### config.mk
export PLATFORM = ihp-sg13g2
export DESIGN_NAME = sha256_msg_padder
export DESIGN_NICKNAME = d
export VERILOG_FILES = /design/src/rtl/sha256_msg_padder.sv
export SDC_FILE = /design/constraint.sdc
export NUM_CORES = 1
export LEC_CHECK = 0
export ABC_AREA = 1
export BUFFER_PORTS_ARGS = -buffer_cell sg13g2_buf_2
export CORE_MARGIN = 22
export CORE_UTILIZATION = 41
export CTS_BUF_LIST = sg13g2_buf_16
export DETAILED_ROUTE_END_ITERATION = 6
export PLACE_DENSITY_LB_ADDON = 0.25
export SYNTH_ARGS = -nofsm -noshare
export SYNTH_HDL_FRONTEND = slang
export SYNTH_SLANG_ARGS = --single-unit
### constraint.sdc
create_clock -name clk -period 5.52 [get_ports clk]
set_input_delay 0.828 -clock clk [delete_from_list [all_inputs] [get_ports clk]]
set_output_delay 0.828 -clock clk [all_outputs]
set_load 0.02 [all_outputs]
### src/rtl/sha256_msg_padder.sv
// SHA-256 message padder: packs a byte stream into big-endian 32-bit schedule
// words and appends 0x80, zero fill and the 64-bit bit-length.
module sha256_msg_padder #(
    parameter int LEN_W = 32
) (
    input  logic        clk,
    input  logic        reset,
    input  logic [7:0]  in_data,
    input  logic        in_valid,
    input  logic        in_last,
    output logic        in_ready,
    output logic [31:0] out_word,
    output logic        out_valid,
    input  logic        out_ready,
    output logic [3:0]  out_idx,
    output logic        out_blk_last,
    output logic        out_msg_last,
    output logic        busy,
    output logic        len_err
);

    // Handshake: a byte moves when in_valid && in_ready; a word moves when
    // out_valid && out_ready. out_* hold steady while out_valid && !out_ready.
    typedef enum logic [2:0] {
        S_ACCEPT,
        S_PAD1,
        S_PADZ,
        S_LEN,
        S_DONE
    } state_t;

    state_t           state_q;
    logic [5:0]       pos_q;
    logic [LEN_W-1:0] msg_bytes_q;
    logic [23:0]      asm_q;

    logic       can_take;
    logic       take;
    logic [7:0] byte_val;
    logic [5:0] pos_next;
    logic [63:0] len_bits;
    logic [63:0] len_shift;

    assign can_take  = !out_valid || out_ready;
    assign in_ready  = (state_q == S_ACCEPT) && can_take;
    assign pos_next  = pos_q + 6'd1;
    assign len_bits  = 64'(msg_bytes_q) << 3;
    // Length bytes occupy positions 56..63, MSB first.
    assign len_shift = len_bits << {pos_q[2:0], 3'b000};

    always_comb begin
        take     = 1'b0;
        byte_val = 8'h00;
        case (state_q)
            S_ACCEPT: begin
                take     = in_valid && can_take;
                byte_val = in_data;
            end
            S_PAD1: begin
                take     = can_take;
                byte_val = 8'h80;
            end
            S_PADZ: take = can_take;
            S_LEN: begin
                take     = can_take;
                byte_val = len_shift[63:56];
            end
            default: ;
        endcase
    end

    always_ff @(posedge clk) begin
        if (reset) begin
            state_q      <= S_ACCEPT;
            pos_q        <= '0;
            msg_bytes_q  <= '0;
            asm_q        <= '0;
            out_word     <= '0;
            out_valid    <= 1'b0;
            out_idx      <= '0;
            out_blk_last <= 1'b0;
            out_msg_last <= 1'b0;
            busy         <= 1'b0;
            len_err      <= 1'b0;
        end else begin
            if (out_valid && out_ready) out_valid <= 1'b0;

            if (take) begin
                pos_q <= pos_next;
                if (pos_q[1:0] == 2'd3) begin
                    out_word     <= {asm_q, byte_val};
                    out_valid    <= 1'b1;
                    out_idx      <= pos_q[5:2];
                    out_blk_last <= &pos_q[5:2];
                    out_msg_last <= (state_q == S_LEN) && (&pos_q);
                end else begin
                    asm_q <= {asm_q[15:0], byte_val};
                end
            end

            case (state_q)
                S_ACCEPT: if (take) begin
                    msg_bytes_q <= msg_bytes_q + LEN_W'(1);
                    busy        <= 1'b1;
                    if (!busy) len_err <= 1'b0;
                    if (&msg_bytes_q) len_err <= 1'b1;
                    if (in_last) state_q <= S_PAD1;
                end
                S_PAD1: if (take) state_q <= (pos_next == 6'd56) ? S_LEN : S_PADZ;
                // Zero fill may wrap past 63 into an extra block before reaching 56.
                S_PADZ: if (take && pos_next == 6'd56) state_q <= S_LEN;
                S_LEN:  if (take && (&pos_q)) state_q <= S_DONE;
                S_DONE: if (out_valid && out_ready) begin
                    state_q     <= S_ACCEPT;
                    busy        <= 1'b0;
                    msg_bytes_q <= '0;
                    pos_q       <= '0;
                end
                default: state_q <= S_ACCEPT;
            endcase
        end
    end

endmodule

==> metrics.md <==
| Metric | Value |
|---|---|
| Crit-path cells | `nand2_2 -> nor3_2 -> nand4_1 -> nor3_2 -> nand4_1 -> nor3_2 -> nand4_1 -> nor3_2 -> nand4_1 -> nor3_2 -> nand4_1 -> nor3_2 -> nand3_1 -> nand2b_2 -> nand3_1 -> a21oi_2` |
| Crit path buf inv count | `0` |
| Post-route ant nets | `0` |
| Remaining routing DRC violations | `0` |
| Critical path type | `reg2reg` |
| Worst-skew pair later-pin latency | `0.22 ns` |
| Via Count | `4437` |
| Leak | `0.7105 uW` |
| Slowest CP cell | `nand4_1` |
| Synth warn | `1` |
| Final period util | `51.17%` |
| Post-synth top area cell | `dfrbpq_1` |
| Pre-antenna DRT Iters | `5` |
| Post-Syn Area | `9288 um2` |
| Worst EP required | `5.61 ns` |
| Die X | `194.5 um` |
| All-Layer GR Usage | `6.488%` |
| Status | `complete, but fails checks` |
| Total CTS buffers | `17` |
| Antenna diodes | `0` |
| Top post-synthesis cells by area | `dfrbpq_1 56%, a21oi_1 9.7%, o21ai_1 8.0%, nand2_1 5.3%, inv_1 4.8%` |
| VDD IR max | `1863 uV` |
| # IOs | `55` |
| Max Cap Viol | `0` |
| Initial DRC Count | `249` |
| Antenna violations before repair | `0` |
| FF-to-FF path depth | `16` |
| Unique cell type count in the Yosys netlist | `23` |
| Most frequent cells in the layout | `106 x dfrbpq_1, 106 x tiehi, 99 x a21oi_1` |
| RePlAce Congestion | `0.5238` |
| Arr. time, crit path | `2.91 ns` |
| Total congestion overflow | `0` |
| Number of global-route vias before repair | `4594` |
| Final nets | `802` |
| Slowest cell delay on critical path | `0.26 ns` |
| Avg Inst Size Synth | `15.43 um2` |
| Busiest grt layer | `Metal2` |
| DP Area | `10600 um2` |
| RSZ-0062 raised after global routing | `false` |
| Setup TNS | `0 ns` |
| Final wirelength | `17720 um` |
| Top cell family by delay on the critical path | `simple AND/OR/NAND/NOR gates` |
| Hold Buf Count CTS | `0` |
| Metal4 Use GR | `0.2440%` |
| Layout cell share with drive strength beyond 1 | `10.21%` |
| Crit path top cell by count | `nor3_2` |
| CP Capture Type | `flip-flop` |
| Post-cts gate resize count | `0` |
| Failing checks | `fanout limit` |
| CTS H-tree lvls | `4` |
| DRT Metal2 WL | `8978 um` |
| Path category of the worst min-delay check | `reg2reg` |
| Hold Crit Depth | `2` |
| Pins Over Slew Limit | `0` |
| Clk slew on worst S/H paths | `0.03 ns` |
| Core Area | `22150 um2` |
| Startpoint types | `flip-flop` |
| Top cell type's share of synthesized area | `55.91%` |
| Grt Metal2 use | `15.52%` |
| Final setup vio count | `0` |
| Final Hold Vio Count | `0` |
| Fillers | `1334` |
| CTS sink cnt | `106` |
| Max Root-Sink Buffers | `2` |
| Num tapcells | `0` |
| Mean routed wirelength per cell | `22.34 um` |
| Slew HR | `86.04%` |
| Largest net degree at the start of global routing | `17` |
| Vias per inst | `5.595` |
| Hpwl dp | `13880 um` |
| Initial core utilization | `41.93%` |
| Worst R2R Setup Slack | `2.70 ns` |
| Crit path max fanout | `5` |
| Height of the die | `194.5 um` |
| Post-CTS setup buffer count | `0` |
| Post-route design area | `11400 um2` |
| WL Metal4 | `607 um` |
| HP Start | `out_idx[3]` |
| Pwr dens | `198.7 nW/um2` |
| WHS Endpoint | `out_idx[3]` |
| Post-Syn Instances | `602` |
| Worst r2r src | `msg_bytes_q[1]` |
| Pins over their fanout limit | `1` |
| Num rows | `39` |
| CTS tree | `built` |
| Port Buffer Count | `54` |
| Crit Reg-Reg Endpoint | `msg_bytes_q[31]` |
| Grt Metal3 use | `10.73%` |
| Slew @ Worst Pin | `0.3500 ns` |
| Die ar. | `37830 um2` |
| Root Driver | `buf_16` |
| Routed wire length on Metal3 | `8132 um` |
| Peak Freq | `354.0 MHz` |
| Syn-to-layout area delta | `22.76%` |
| First-pass GRT wire length | `28920 um` |
| Clk_skew | `0.007149 ns` |
| WHS | `0.2832 ns` |
| Sequential area share after synthesis | `55.91%` |
| Final Critical Period | `2.825 ns` |
| Synthesis-stage register bit count | `106` |
## flip-flops by register name, indices dropped and copies added (netlist names)
signal,flops
out_word,32
msg_bytes_q,32
busy,1
state_q,3
out_msg_last,1
pos_q,6
len_err,1
out_valid,1
out_idx,4
asm_q,24
out_blk_last,1
## cell type report
| type | instances | area, um2 | area share (%) |
|---|---|---|---|
| flip-flops and latches | 106 | 5193 | 45.54 |
| repair buffers | 98 | 809.2 | 7.097 |
| tie cells | 106 | 769.3 | 6.747 |
| clock inverters | 6 | 32.66 | 0.2864 |
| multi-input cells | 377 | 3369 | 29.55 |
| clock buffers | 17 | 771.1 | 6.763 |
| inverters | 83 | 457.2 | 4.010 |
## how the worst max path moves through the flow
stage	from	to	slack, ns	cells after the start
floorplan	msg_bytes_q[0]	msg_bytes_q[31]	3.19	16
global placement	msg_bytes_q[0]	msg_bytes_q[31]	2.88	16
detailed placement	msg_bytes_q[1]	msg_bytes_q[31]	2.77	16
CTS	msg_bytes_q[0]	msg_bytes_q[31]	2.74	16
global route	msg_bytes_q[0]	msg_bytes_q[31]	2.50	16
finish	msg_bytes_q[1]	msg_bytes_q[31]	2.70	16
## metal layers
metal	vias up	share of wire [%]
Metal5	-	0
Metal4	0	3.4
Metal3	84	46
Metal2	1981	51
Metal1	2372	-
## cell usage after synthesis
cell type and instances:
a21o_1 2, a21oi_1 99, a21oi_2 1, a221oi_1 9
a22oi_1 14, and2_1 1, buf_1 34, buf_4 1
dfrbpq_1 106, inv_1 82, inv_4 1, nand2_1 68
nand2_2 1, nand2b_1 8, nand2b_2 1, nand3_1 23
nand4_1 6, nor2_1 42, nor2b_1 2, nor3_1 12
nor3_2 6, o21ai_1 82, tiehi 1
## where the power goes
group          internal [uW]  switching, uW
sequential              1190           42.9
combinational            110            253
clock                    448            227
## worst min-delay path, cell delays in order, from the launching register on
cell	delay (ns)
dfrbpq_1	0.17
inv_1	0.03
a21oi_1	0.05
## kinds of logic (layout without fill, tap and decap cells)
group,after synthesis,in the layout,share of synthesized area (%)
AO/OA/AOI/OAI,207,207,21.15
AND/OR/NAND/NOR,170,170,15.12
buffers and inverters,118,204,7.736
flip-flops,106,106,55.91
other,1,106,0.07814
## stage by stage
step / total power, uW / worst slack [ns] / utilization [%] / std cells
floorplan: 1470 / 3.185 / - / 707
global placement: 1590 / 2.884 / 47.85 / 770
detailed placement: 1602 / 2.772 / 47.85 / 770
CTS: 2285 / 2.743 / 51.48 / 793
global route: 2369 / 2.499 / 51.48 / 793
finish: 2266 / 2.695 / 51.48 / 793
Note: power is estimated with default switching activity, not from simulation.
